<file path="src/rtl/motor_pwm_drive.sv">
// H-bridge direction/enable PWM driver with coast dead-time and soft-start duty ramp.
// Optional command debounce is built when CMD_DEBOUNCE_EN is defined.
module motor_pwm_drive #(
    parameter int unsigned PWM_PERIOD = 1000,
    parameter int unsigned DUTY_MAX   = 800,
    parameter int unsigned DUTY_STEP  = 50,
    parameter int unsigned RAMP_DIV   = 50000,
    parameter int unsigned DEAD_CYC   = 5000,
    parameter int unsigned DEB_CYC    = 1000
) (
    input  logic       clk,
    input  logic       rst,
    input  logic [1:0] dianji,
    output logic [1:0] motor_l,
    output logic [1:0] motor_r,
    output logic       en_l,
    output logic       en_r,
    output logic       busy
);

    localparam int unsigned DW  = $clog2(PWM_PERIOD + 1);
    localparam int unsigned SW  = DW + 1;
    localparam int unsigned DCW = $clog2(DEAD_CYC + 1);
    localparam int unsigned RW  = $clog2(RAMP_DIV + 1);

    if (DEAD_CYC == 0 || RAMP_DIV == 0 || DEB_CYC == 0 || DUTY_STEP == 0 ||
        DUTY_STEP > DUTY_MAX || DUTY_MAX > PWM_PERIOD) begin : g_bad_cfg
        $error("motor_pwm_drive: inconsistent parameter set");
    end

    typedef enum logic [1:0] {S_IDLE, S_DEAD, S_RAMP, S_RUN} state_t;

    state_t         state_q, state_d;
    logic [1:0]     cur_cmd_q, cur_cmd_d;
    logic [DW-1:0]  duty_q, duty_d;
    logic [DW-1:0]  pwm_cnt_q, pwm_cnt_d;
    logic [DCW-1:0] dead_cnt_q, dead_cnt_d;
    logic [RW-1:0]  ramp_cnt_q, ramp_cnt_d;
    logic [SW-1:0]  duty_sum;
    logic [1:0]     acc_cmd;
    logic [3:0]     pins_d;
    logic           drive_d;

`ifdef CMD_DEBOUNCE_EN
    localparam int unsigned BW = $clog2(DEB_CYC + 1);

    logic [1:0]    cand_q, acc_q;
    logic [BW-1:0] stab_q, stab_d;

    // The sample that completes the stability window is accepted in the same cycle.
    always_comb begin
        if (dianji != cand_q) begin
            stab_d = BW'(1);
        end else if (stab_q == BW'(DEB_CYC)) begin
            stab_d = stab_q;
        end else begin
            stab_d = stab_q + BW'(1);
        end
        acc_cmd = (stab_d == BW'(DEB_CYC)) ? dianji : acc_q;
    end

    always_ff @(posedge clk or negedge rst) begin
        if (!rst) begin
            cand_q <= '0;
            stab_q <= '0;
            acc_q  <= '0;
        end else begin
            cand_q <= dianji;
            stab_q <= stab_d;
            acc_q  <= acc_cmd;
        end
    end
`else
    assign acc_cmd = dianji;
`endif

    function automatic logic [3:0] decode_pins(input state_t st, input logic [1:0] cmd);
        decode_pins = '0;
        if (st == S_RAMP || st == S_RUN) begin
            case (cmd)
                2'b11:   decode_pins = 4'b1010;
                2'b01:   decode_pins = 4'b0110;
                2'b10:   decode_pins = 4'b1001;
                default: decode_pins = '0;
            endcase
        end
    endfunction

    assign duty_sum  = {1'b0, duty_q} + SW'(DUTY_STEP);
    assign pwm_cnt_d = (pwm_cnt_q == DW'(PWM_PERIOD - 1)) ? '0 : pwm_cnt_q + DW'(1);

    always_comb begin
        state_d    = state_q;
        cur_cmd_d  = cur_cmd_q;
        duty_d     = duty_q;
        dead_cnt_d = dead_cnt_q;
        ramp_cnt_d = ramp_cnt_q;
        if (state_q == S_IDLE) begin
            if (acc_cmd != 2'b00) begin
                state_d    = S_DEAD;
                cur_cmd_d  = acc_cmd;
                dead_cnt_d = '0;
            end
        end else if (acc_cmd == 2'b00) begin
            state_d = S_IDLE;
            duty_d  = '0;
        end else if (acc_cmd != cur_cmd_q) begin
            state_d    = S_DEAD;
            cur_cmd_d  = acc_cmd;
            dead_cnt_d = '0;
            duty_d     = '0;
        end else if (state_q == S_DEAD) begin
            if (dead_cnt_q == DCW'(DEAD_CYC - 1)) begin
                state_d    = S_RAMP;
                duty_d     = DW'(DUTY_STEP);
                ramp_cnt_d = '0;
            end else begin
                dead_cnt_d = dead_cnt_q + DCW'(1);
            end
        end else if (state_q == S_RAMP) begin
            if (ramp_cnt_q == RW'(RAMP_DIV - 1)) begin
                ramp_cnt_d = '0;
                duty_d     = (duty_sum >= SW'(DUTY_MAX)) ? DW'(DUTY_MAX) : duty_sum[DW-1:0];
                if (duty_d == DW'(DUTY_MAX)) begin
                    state_d = S_RUN;
                end
            end else begin
                ramp_cnt_d = ramp_cnt_q + RW'(1);
            end
        end else begin
            duty_d = DW'(DUTY_MAX);
        end
    end

    // Outputs are registered from next-state values so pins follow the command one edge later.
    assign pins_d  = decode_pins(state_d, cur_cmd_d);
    assign drive_d = (state_d == S_RAMP) || (state_d == S_RUN);

    always_ff @(posedge clk or negedge rst) begin
        if (!rst) begin
            state_q    <= S_IDLE;
            cur_cmd_q  <= '0;
            duty_q     <= '0;
            pwm_cnt_q  <= '0;
            dead_cnt_q <= '0;
            ramp_cnt_q <= '0;
            motor_l    <= '0;
            motor_r    <= '0;
            en_l       <= 1'b0;
            en_r       <= 1'b0;
            busy       <= 1'b0;
        end else begin
            state_q    <= state_d;
            cur_cmd_q  <= cur_cmd_d;
            duty_q     <= duty_d;
            pwm_cnt_q  <= pwm_cnt_d;
            dead_cnt_q <= dead_cnt_d;
            ramp_cnt_q <= ramp_cnt_d;
            motor_l    <= pins_d[3:2];
            motor_r    <= pins_d[1:0];
            en_l       <= drive_d && (pwm_cnt_q < duty_d);
            en_r       <= drive_d && (pwm_cnt_q < duty_d);
            busy       <= (state_d == S_DEAD) || (state_d == S_RAMP);
        end
    end

endmodule
</file>
<file path="config.mk">
export PLATFORM = ihp-sg13g2
export DESIGN_NAME = motor_pwm_drive
export DESIGN_NICKNAME = d
export VERILOG_FILES = /design/src/rtl/motor_pwm_drive.sv
export SDC_FILE = /design/constraint.sdc
export NUM_CORES = 1
export LEC_CHECK = 0
export ABC_CLOCK_PERIOD_IN_PS = 2200
export BUFFER_PORTS_ARGS = -buffer_cell sg13g2_buf_1
export CAP_MARGIN = 10
export CELL_PAD_IN_SITES_DETAIL_PLACEMENT = 1
export CELL_PAD_IN_SITES_GLOBAL_PLACEMENT = 2
export CORE_MARGIN = 22
export CORE_UTILIZATION = 40
export DETAILED_ROUTE_END_ITERATION = 7
export PLACE_DENSITY_LB_ADDON = 0.1
export SLEW_MARGIN = 20
export SYNTH_ARGS = -nofsm -noshare
export SYNTH_HDL_FRONTEND = slang
export SYNTH_SLANG_ARGS = --single-unit
</file>
<file path="constraint.sdc">
create_clock -name clk -period 2.2 [get_ports clk]
set_input_delay 0.44 -clock clk [delete_from_list [all_inputs] [get_ports clk]]
set_output_delay 0.44 -clock clk [all_outputs]
set_load 0.005 [all_outputs]
</file>
==> impl_metrics.toml, run 1 <==
[run_status]
outcome = "complete, but fails checks"
violations_in_the_final_reports = "max-fanout violations"

[timing]
fin_tns_setup_ns = 0
timing.final.setup_violations = 0
finClkSkew_ns = 0.00548
max_transition_viols_final = 0
finalCriticalPeriod_ns = 1.99
setup_repair_after_global_routing_missed_its_margin = "false"
worst-slew-pin-transition_ns = 0.437
max_freq_ghz = 0.503
timing_hold_violations_final = 0
fanout_violations = 1
maxSlewHeadroom_pct = 82.6
fin_crit_sh_pct = 90.4
fin_hold_ws_ns = 0.267

[route]
wl_per_instance_microns = 25.8
drt_pre_antenna_iters = 6
routed-via-count = 2943
first_iter_violations = 128
avgViaCountPerCell = 6.29
drc = 0
final_antenna_net_count = 0
routed_wl_mm = 12.1

[floorplanning]
coreArea_sq_um = 15000
floorplan.initialDensity_pct = 41.2
die_y_microns = 168
die_width_microns = 168
std_cell_rows = 32
ioPinCount = 11
fp.dieArea_sq_um = 28300
nWellTaps = 0

[place]
numPlacedInstances = 444
gp_congestion = 0.479
placement.io_buffers = 10
place_hpwl_mm = 9.46

[setup_path]
timing.rr.end = "en_r$_DFF_PN0_"
worst-setup-path-type = "flop to flop"
critPathArrivalTime_ns = 2.18
worstSetupEndpoint = "en_r$_DFF_PN0_"
cp_data_required_time_ns = 2.40
crit_path_start = "ramp_cnt_q[6]$_DFFE_PN0P_"
worst_setup_path_end_kind = "flop"
r2r_slack_ns = 0.21
worstPathMaxFanout = 4
worst_r2r_path_depth = 10
worstSetupStartpointType = "flop"
worst_flop_to_flop_path_startpoint = "ramp_cnt_q[6]$_DFFE_PN0P_"

[finish]
utilization_pct = 45.9
final_layout_size_suffix_gt1_share_pct = 5.56
areaGrowthSynthToFinish_pct = 11.5
number_of_fillers_in_the_final_layout = 1070
final_cell_count_no_fill = 468
finish.net_count = 469
antennaDiodeCount = 0

[cts]
clock_tree.buffer_depth = 2
clock-sinks = 59
ctsResizeCount = 0
clk-insertion-delay-late_ns = 0.33
numCtsBuffers = 17
clk_transition_reported_paths_ns = 0.03
cts_root_buf = "buf_4"
tritoncts = "built"
h-tree-depth = 4

[pwr]
seqPwrFrac_pct = 60.0
fraction_of_power_spent_switching_nets_pct = 16.2
power_report.internal_total_w = 0.00203
p_sw_w = 0.000393
fraction_of_power_consumed_by_the_clock_network_pct = 36.2
vdd_drop_max_v = 0.00586
report.power.total_w = 0.00242
combinationalPowerShare_pct = 3.8
power_leakage_nw = 487
power_per_cell_area_nw_per_um2 = 352

[grt]
grt_first_pass_wirelength_mm = 19.9
grt_max_degree = 17
globalRouteOverflowTotal = 0
antenna_found_initial = 0
track_usage_pct = 6.14
via_count_of_the_first_global_routing_pass = 3138

[logic_synthesis]
synth_cells = 408
synth.yosys.seq_area_share_pct = 46.9
ys_warn_count = 1
synth.cell_area_sq_um = 6170
number_of_distinct_standard_cells_referenced_by_the_synthesized_netlist = 29
mappedNetlistNets = 412
synth_seq_cells = 59
post_synth.cell_area_avg_sq_um = 15.1

[hold_path]
hp-start = "duty_q[0]$_DFF_PN0_"
min-delay-path-class = "flop to flop"

[run]
max-cap-violations = 0
==> critical path: stages (launching register included) <==
cell and delay [ns]:
dfrbpq_1 0.22, nor2b_1 0.15, nand4_1 0.30, nor4_2 0.32
buf_1 0.17, nand2_1 0.09, a221oi_1 0.21, a221oi_1 0.09
nand4_1 0.08, a22oi_1 0.08, nor4_2 0.13
==> cells in the mapped netlist, drive strengths merged <==
cell type  number  share of area (%)
dfrbpq         59                 47
nor2           56                6.6
nand2          51                6.0
inv            31                2.7
a21oi          26                3.8
o21ai          22                3.2
nand3          21                3.1
xnor2          17                4.0
xor2           15                3.5
and2           14                2.1
nor3           11                1.7
nor4           11                2.6
a221oi         10                2.4
nand4          10                1.8
nand2b          9                1.3
a22oi           8                1.4
buf             8               0.97
a21o            7                1.4
nor2b           6               0.88
and3            5                1.0
and4            5                1.2
or4             4               0.94
nand3b          1               0.21
or2             1               0.15
==> layout by cell type, fill, tap and decap left out, types with 6 or more instances in the layout <==
| cell | netlist | layout |
|---|---|---|
| a21o_1 | 7 | 7 |
| a21oi_1 | 26 | 26 |
| a221oi_1 | 10 | 10 |
| a22oi_1 | 8 | 8 |
| and2_1 | 14 | 14 |
| buf_1 | 7 | 44 |
| buf_8 | 0 | 16 |
| dfrbpq_1 | 59 | 59 |
| inv_1 | 31 | 36 |
| nand2_1 | 51 | 51 |
| nand2b_1 | 9 | 9 |
| nand3_1 | 21 | 21 |
| nand4_1 | 10 | 10 |
| nor2_1 | 56 | 56 |
| nor2b_1 | 6 | 6 |
| nor3_1 | 10 | 10 |
| nor4_1 | 7 | 7 |
| o21ai_1 | 22 | 22 |
| xnor2_1 | 17 | 17 |
| xor2_1 | 15 | 15 |
==> worst min-delay path by stage <==
stage                                     end  slack, ns  cells past startpoint
after floorplan           duty_q[0]$_DFF_PN0_       0.25                      2
after global placement    duty_q[0]$_DFF_PN0_       0.26                      2
after detailed placement  duty_q[0]$_DFF_PN0_       0.26                      2
after CTS                 duty_q[0]$_DFF_PN0_       0.27                      2
after global routing      duty_q[0]$_DFF_PN0_       0.28                      2
final                     duty_q[0]$_DFF_PN0_       0.27                      2
==> sequential cells by signal (all words and copies together) (netlist names) <==
signal and flops:
busy 1, cur_cmd_q 2, dead_cnt_q 13, duty_q 10, en_r 1, motor_l 2
motor_r 2, pwm_cnt_q 10, ramp_cnt_q 16, state_q 2
==> cells by family after synthesis <==
logic type / synth area share, %
flip-flops: 46.9
XOR/XNOR: 7.53
AO/OA/AOI/OAI: 12.3
buffers and inverters: 3.71
AND/OR/NAND/NOR: 29.6
==> layer usage <==
layer	share of wire, %	wire length [microns]	global-route usage (%)	up-vias
Metal2	53	6430	15.3	1341
Metal3	45	5460	9.86	31
Metal1	-	-	-	1571
Metal4	1.5	187	0	0
Metal5	0	0	0	-
==> power by group through the flow <==
| stage | Clock [W] | Sequential, W | Combinational, W |
|---|---|---|---|
| 2_1_floorplan | 0 | 0.00146 | 0.0000530 |
| 3_3_place_gp | 0 | 0.00147 | 0.0000910 |
| 3_5_place_dp | 0 | 0.00147 | 0.0000931 |
| 4_1_cts | 0.000902 | 0.00145 | 0.0000936 |
| 5_1_grt | 0.000943 | 0.00145 | 0.000104 |
| 6_report | 0.000876 | 0.00145 | 0.0000921 |
==> stage by stage <==
stage / cell area, sq um / worst slack, ns
after floorplan: 6170 / 0.335
after global placement: 6430 / 0.0413
after detailed placement: 6430 / -0.0293
after CTS: 6850 / 0.153
after global routing: 6870 / 0.0143
final: 6870 / 0.211
==> final cells by class <==
type / instances / area [sq um] / area share [%]
clock inverter: 5 / 27.2 / 0.396
inverter: 31 / 169 / 2.45
timing repair buffer: 46 / 348 / 5.07
multi-input combinational: 310 / 3050 / 44.3
sequential: 59 / 2890 / 42.0
clock buffer: 17 / 392 / 5.70
==> what timing repair did <==
action / CTS / global route
endpoints found under the hold margin: 0 / 0
hold buffers: 0 / 0
setup endpoints to repair: 0 / 1
setup buffers: 0 / 2
Note: power is estimated with default switching activity, not from simulation.
==> run 2, diff against run 1 <==
--- a/config.mk
+++ b/config.mk
@@ -13,6 +13,7 @@
 export CORE_MARGIN = 22
 export CORE_UTILIZATION = 40
 export DETAILED_ROUTE_END_ITERATION = 7
+export MAX_ROUTING_LAYER = Metal4
 export PLACE_DENSITY_LB_ADDON = 0.1
 export SLEW_MARGIN = 20
 export SYNTH_ARGS = -nofsm -noshare
==> run 2 against run 1 <==
  * The flow still finishes with violations (max-fanout violations)
  * Critical path depth up 1
  * Total power about the same
  * Critical path type unchanged
  * Utilization up 0.11 points
  * Register-to-register slack better by 0.05 ns
  * Global-route usage up 2.4 points
  * Cell count up 0.43%
  * First-iteration DRC count down 12%
==> impl_metrics.toml, run 2 (synthesized netlist as in run 1, its figures left out) <==
[finish]
final_layout_size_suffix_gt1_share_pct = 5.74
top_regs = "ramp_cnt_q (16), dead_cnt_q (13)"
final-seq-area_sq_um = 2890
finish.net_count = 471
final_design_area_no_fill_sq_um = 6890
largest_reg_flops = 16
multiInputGateArea_sq_um = 3050
number_of_fillers_in_the_final_layout = 1071
commonest_cells_after_routing_fill_and_taps_aside = "dfrbpq_1 (59), nor2_1 (56), nand2_1 (51)"
largest_register = "ramp_cnt_q"
final_common_cell = "dfrbpq_1"
areaGrowthSynthToFinish_pct = 11.7
antennaDiodeCount = 0

[route]
avgViaCountPerCell = 6.39
wl_per_instance_microns = 25.7
routed_wl_mm = 12.1
first_iter_violations = 113
drc = 0
drt_pre_antenna_iters = 6
final_antenna_net_count = 0
routed-via-count = 3002

[setup_path]
worstSetupStartpointType = "flop"
worst-setup-path-type = "flop to flop"
worst_flop_to_flop_path_startpoint = "ramp_cnt_q[1]$_DFFE_PN0P_"
cp_data_required_time_ns = 2.40
r2r_slack_ns = 0.26
crit_path_start = "ramp_cnt_q[1]$_DFFE_PN0P_"
critPathArrivalTime_ns = 2.13
worst_r2r_path_depth = 11
timing.rr.end = "en_r$_DFF_PN0_"
worst_setup_path_end_kind = "flop"
worstPathMaxFanout = 5
worstSetupEndpoint = "en_r$_DFF_PN0_"

[pwr]
power_leakage_nw = 486
report.power.total_w = 0.00242
vdd_drop_max_v = 0.00582
power_per_cell_area_nw_per_um2 = 351

[cts]
clk-insertion-delay-late_ns = 0.33
h-tree-depth = 4
hold_buffers = 0
clock_tree.buffer_depth = 2
ctsResizeCount = 0
tritoncts = "built"
clock-sinks = 59
clk_transition_reported_paths_ns = 0.03
cts_root_buf = "buf_4"
postCtsSetupBuffers = 0
numCtsBuffers = 17

[floorplanning]
nWellTaps = 0
coreArea_sq_um = 15000
fp.dieArea_sq_um = 28300
floorplan.initialDensity_pct = 41.2
die_y_microns = 168
die_width_microns = 168
std_cell_rows = 32
ioPinCount = 11

[grt]
grt_max_degree = 17
via_count_of_the_first_global_routing_pass = 3168
track_usage_pct = 8.53
antenna_found_initial = 0
globalRouteOverflowTotal = 0
grt_first_pass_wirelength_mm = 19.9

[hold_path]
worstHoldPathCells = 2
min-delay-path-class = "flop to flop"

[timing]
max_transition_viols_final = 0
timing_hold_violations_final = 0
worst-slew-pin-transition_ns = 0.446
maxSlewHeadroom_pct = 82.2
fanout_violations = 1
timing.final.setup_violations = 0
setup_repair_after_global_routing_missed_its_margin = "false"
fin_hold_ws_ns = 0.268
finalCriticalPeriod_ns = 1.94
fin_crit_sh_pct = 88.1
max_freq_ghz = 0.516
finClkSkew_ns = 0.00777

[place]
placement.io_buffers = 10
place_hpwl_mm = 9.46
placedInstanceArea_sq_um = 6430
gp_congestion = 0.593

[run_status]
violations_in_the_final_reports = "max-fanout violations"
outcome = "complete, but fails checks"

[run]
max-cap-violations = 0
run 2: cell types whose count changed in the layout (fill, tap and decap cells not counted):
cell / change
buf_1: +1
buf_2: +1
run 2: final cells by class:
cell class	count	area share, %
clock inverters	5	0.395
flip-flops and latches	59	41.9
multi-input cells	310	44.2
repair buffers	48	5.29
clock buffers	17	5.69
inverters	31	2.45
run 2: worst max-delay path, stage by stage (launching register included):
cell,delay [ns]
dfrbpq_1,0.21
and4_2,0.23
nand4_1,0.13
buf_4,0.11
nor4_2,0.27
buf_1,0.17
nand2_1,0.09
a221oi_1,0.20
a221oi_1,0.09
nand4_1,0.08
a22oi_1,0.08
nor4_2,0.13
run 2: worst min-delay path by stage:
| stage | startpoint | slack [ns] | end |
|---|---|---|---|
| after global routing | duty_q[0]$_DFF_PN0_ | 0.28 | duty_q[0]$_DFF_PN0_ |
| after CTS | duty_q[0]$_DFF_PN0_ | 0.27 | duty_q[0]$_DFF_PN0_ |
| after floorplan | duty_q[0]$_DFF_PN0_ | 0.25 | duty_q[0]$_DFF_PN0_ |
| after global placement | duty_q[0]$_DFF_PN0_ | 0.26 | duty_q[0]$_DFF_PN0_ |
| after detailed placement | duty_q[0]$_DFF_PN0_ | 0.26 | duty_q[0]$_DFF_PN0_ |
| final | duty_q[0]$_DFF_PN0_ | 0.27 | duty_q[0]$_DFF_PN0_ |
run 2: stage by stage:
step	setup TNS (ns)	utilization (%)	instances	worst slack, ns
detailed placement	-0.0293	43.0	444	-0.0293
floorplan	0	-	408	0.335
global route	0	46.0	470	0.103
finish	0	46.0	470	0.261
global placement	0	43.0	444	0.0413
CTS	0	45.7	466	0.153
run 2: report_power, final:
group	internal [W]	total [W]	switching [W]
combinational	0.0000303	0.0000920	0.0000617
sequential	0.00144	0.00145	0.00000937
clock	0.000554	0.000875	0.000321
total	0.00203	0.00242	0.000392
run 2: metal layers:
| metal | track usage [%] | up-vias | wire length (microns) |
|---|---|---|---|
| Metal1 | - | 1576 | - |
| Metal2 | 15.4 | 1370 | 6360 |
| Metal3 | 9.77 | 56 | 5420 |
| Metal4 | 0 | 0 | 293 |
| Metal5 | - | - | 0 |
==> run 3, diff against run 2 <==
--- a/config.mk
+++ b/config.mk
@@ -5,7 +5,7 @@
 export SDC_FILE = /design/constraint.sdc
 export NUM_CORES = 1
 export LEC_CHECK = 0
-export ABC_CLOCK_PERIOD_IN_PS = 2200
+export ABC_CLOCK_PERIOD_IN_PS = 2100
 export BUFFER_PORTS_ARGS = -buffer_cell sg13g2_buf_1
 export CAP_MARGIN = 10
 export CELL_PAD_IN_SITES_DETAIL_PLACEMENT = 1
==> constraint.sdc (replaced) <==
create_clock -name clk -period 2.1 [get_ports clk]
set_input_delay 0.42 -clock clk [delete_from_list [all_inputs] [get_ports clk]]
set_output_delay 0.42 -clock clk [all_outputs]
set_load 0.005 [all_outputs]
==> run 3 against run 2 <==
  * The run still ends with max-fanout violations unresolved
  * Largest power group unchanged
  * Critical path type unchanged
  * Cell count grew 3.6%
  * Total power grew 5.6%
  * First-iteration DRC count shrank 12%
  * Flip-flop and latch count is the same
==> impl_metrics.toml, run 3 (synthesized netlist as in run 1, its figures left out) <==
[timing]
timing.final.setup_violations = 0
finClkSkew_ns = 0.00915
fin_hold_ws_ns = 0.269
worst-slew-pin-transition_ns = 0.417
max_freq_ghz = 0.503
maxSlewHeadroom_pct = 83.4
fanout_violations = 1
timing_hold_violations_final = 0
finalCriticalPeriod_ns = 1.99
setup_repair_after_global_routing_missed_its_margin = "false"
fin_crit_sh_pct = 94.7
max_transition_viols_final = 0
fin_tns_setup_ns = 0
crit_path_setup_slack_layout_ns = 0.111

[grt]
metal2_track_usage_gr_pct = 16.5
busiest_layer = "Metal2"
track_usage_pct = 8.97
grt_first_pass_wirelength_mm = 20.8
via_count_of_the_first_global_routing_pass = 3308
groute.layer.metal3.usage_pct = 10.0
gr-usage-metal4_pct = 0
antenna_found_initial = 0
globalRouteOverflowTotal = 0
grt_max_degree = 17

[setup_path]
worst_setup_path_end_kind = "flop"
cp_data_required_time_ns = 2.31
path_common_cell = "nor3_1"
path_delay_family = "simple AND/OR/NAND/NOR gates"
r2r_slack_ns = 0.11
slowest_stage = "nand3_1"
critPathBufInv = 1
worstSetupStartpointType = "flop"
critical-path-max-stage-delay_ns = 0.27
critPathArrivalTime_ns = 2.20
worstPathMaxFanout = 7
worst-setup-path-type = "flop to flop"
series_of_cell_instances_along_the_critical_path = "nand3_1, a21o_1, nor3_1, nor4_1, nor3_1, inv_1, a221oi_1, nand4_1, a22oi_1, nor4_2"

[pwr]
power_leakage_nw = 479
vdd_drop_max_v = 0.00320
power_per_cell_area_nw_per_um2 = 365

[route]
routed-via-count = 3100
avgViaCountPerCell = 6.37
final_antenna_net_count = 0
drc = 0
first_iter_violations = 100
wl_per_instance_microns = 26.1
routed_wl_mm = 12.7
drt_pre_antenna_iters = 4

[cts]
clock_tree.buffer_depth = 2
ctsResizeCount = 0
clock-sinks = 59
clk_transition_reported_paths_ns = 0.03
tritoncts = "built"
cts_root_buf = "buf_4"
h-tree-depth = 4
numCtsBuffers = 17
clk-insertion-delay-late_ns = 0.34

[floorplanning]
std_cell_rows = 32
coreArea_sq_um = 15000
nWellTaps = 0
die_width_microns = 168
die_y_microns = 168
fp.dieArea_sq_um = 28300
floorplan.initialDensity_pct = 41.2
ioPinCount = 11

[place]
post-place-ws_ns = -0.0692
placement.io_buffers = 10
gp_congestion = 0.594
place_hpwl_mm = 9.85

[finish]
utilization_pct = 46.8
largest_reg_flops = 16
largest_register = "ramp_cnt_q"
commonest_cells_after_routing_fill_and_taps_aside = "buf_1 (60), dfrbpq_1 (59), nor2_1 (56)"
multiInputGateArea_sq_um = 3050
antennaDiodeCount = 0
final_layout_size_suffix_gt1_share_pct = 5.95
top_regs = "ramp_cnt_q (16), dead_cnt_q (13)"
areaGrowthSynthToFinish_pct = 13.6
final_common_cell = "buf_1"
number_of_fillers_in_the_final_layout = 1074
final-seq-area_sq_um = 2890
finish.net_count = 488

[run]
max-cap-violations = 0

[run_status]
outcome = "complete, but fails checks"
violations_in_the_final_reports = "max-fanout violations"

[hold_path]
min-delay-path-class = "flop to flop"
## run 3: cell types whose count changed in the layout (fill, tap and decap cells not counted), sizes merged
cell / change
buf: +17
## run 3: timing repair
item | in CTS | in global routing
setup endpoints to repair | 0 | 1
hold buffers | 0 | 0
setup buffers | 0 | 7
## run 3: final cells by class
type,count,share of cell area [%]
multi-input combinational,310,43.5
inverter,31,2.41
clock buffer,17,5.59
sequential,59,41.2
clock inverter,5,0.388
timing repair buffer,65,6.86
## run 3: power by group
group          internal (W)  switching [W]
Sequential          0.00151     0.00000751
Clock              0.000580       0.000349
Combinational     0.0000357      0.0000706
## run 3: worst register-to-register path, stage delays in order, from the launching register on
cell and delay, ns:
dfrbpq_1 0.26, nand3_1 0.27, a21o_1 0.20, nor3_1 0.18
nor4_1 0.10, nor3_1 0.19, inv_1 0.09, a221oi_1 0.20
nand4_1 0.16, a22oi_1 0.14, nor4_2 0.07
## run 3: metrics by stage
stage,instance area [sq um],power (W),std cells
2_1_floorplan,6170,0.00159,408
5_1_grt,7010,0.00264,487
4_1_cts,6950,0.00258,480
3_3_place_gp,6530,0.00164,458
3_5_place_dp,6530,0.00164,458
6_report,7010,0.00256,487
## run 3: path summary, 6_finish.rpt
path | start | to | depth (start not counted)
setup / recovery | duty_q[1]$_DFF_PN0_ | en_r$_DFF_PN0_ | 10
hold / removal | duty_q[0]$_DFF_PN0_ | duty_q[0]$_DFF_PN0_ | 2
setup reg to reg | duty_q[1]$_DFF_PN0_ | en_r$_DFF_PN0_ | 10
hold reg to reg | duty_q[0]$_DFF_PN0_ | duty_q[0]$_DFF_PN0_ | 2
max in group asynchronous | rst | duty_q[0]$_DFF_PN0_ | 3
min in group asynchronous | rst | dead_cnt_q[1]$_DFFE_PN0P_ | 1
## run 3: routing by layer
layer	wire length (microns)	part of all wire, %
Metal3	5570	44
Metal5	0	0
Metal2	7010	55
Metal4	112	0.88
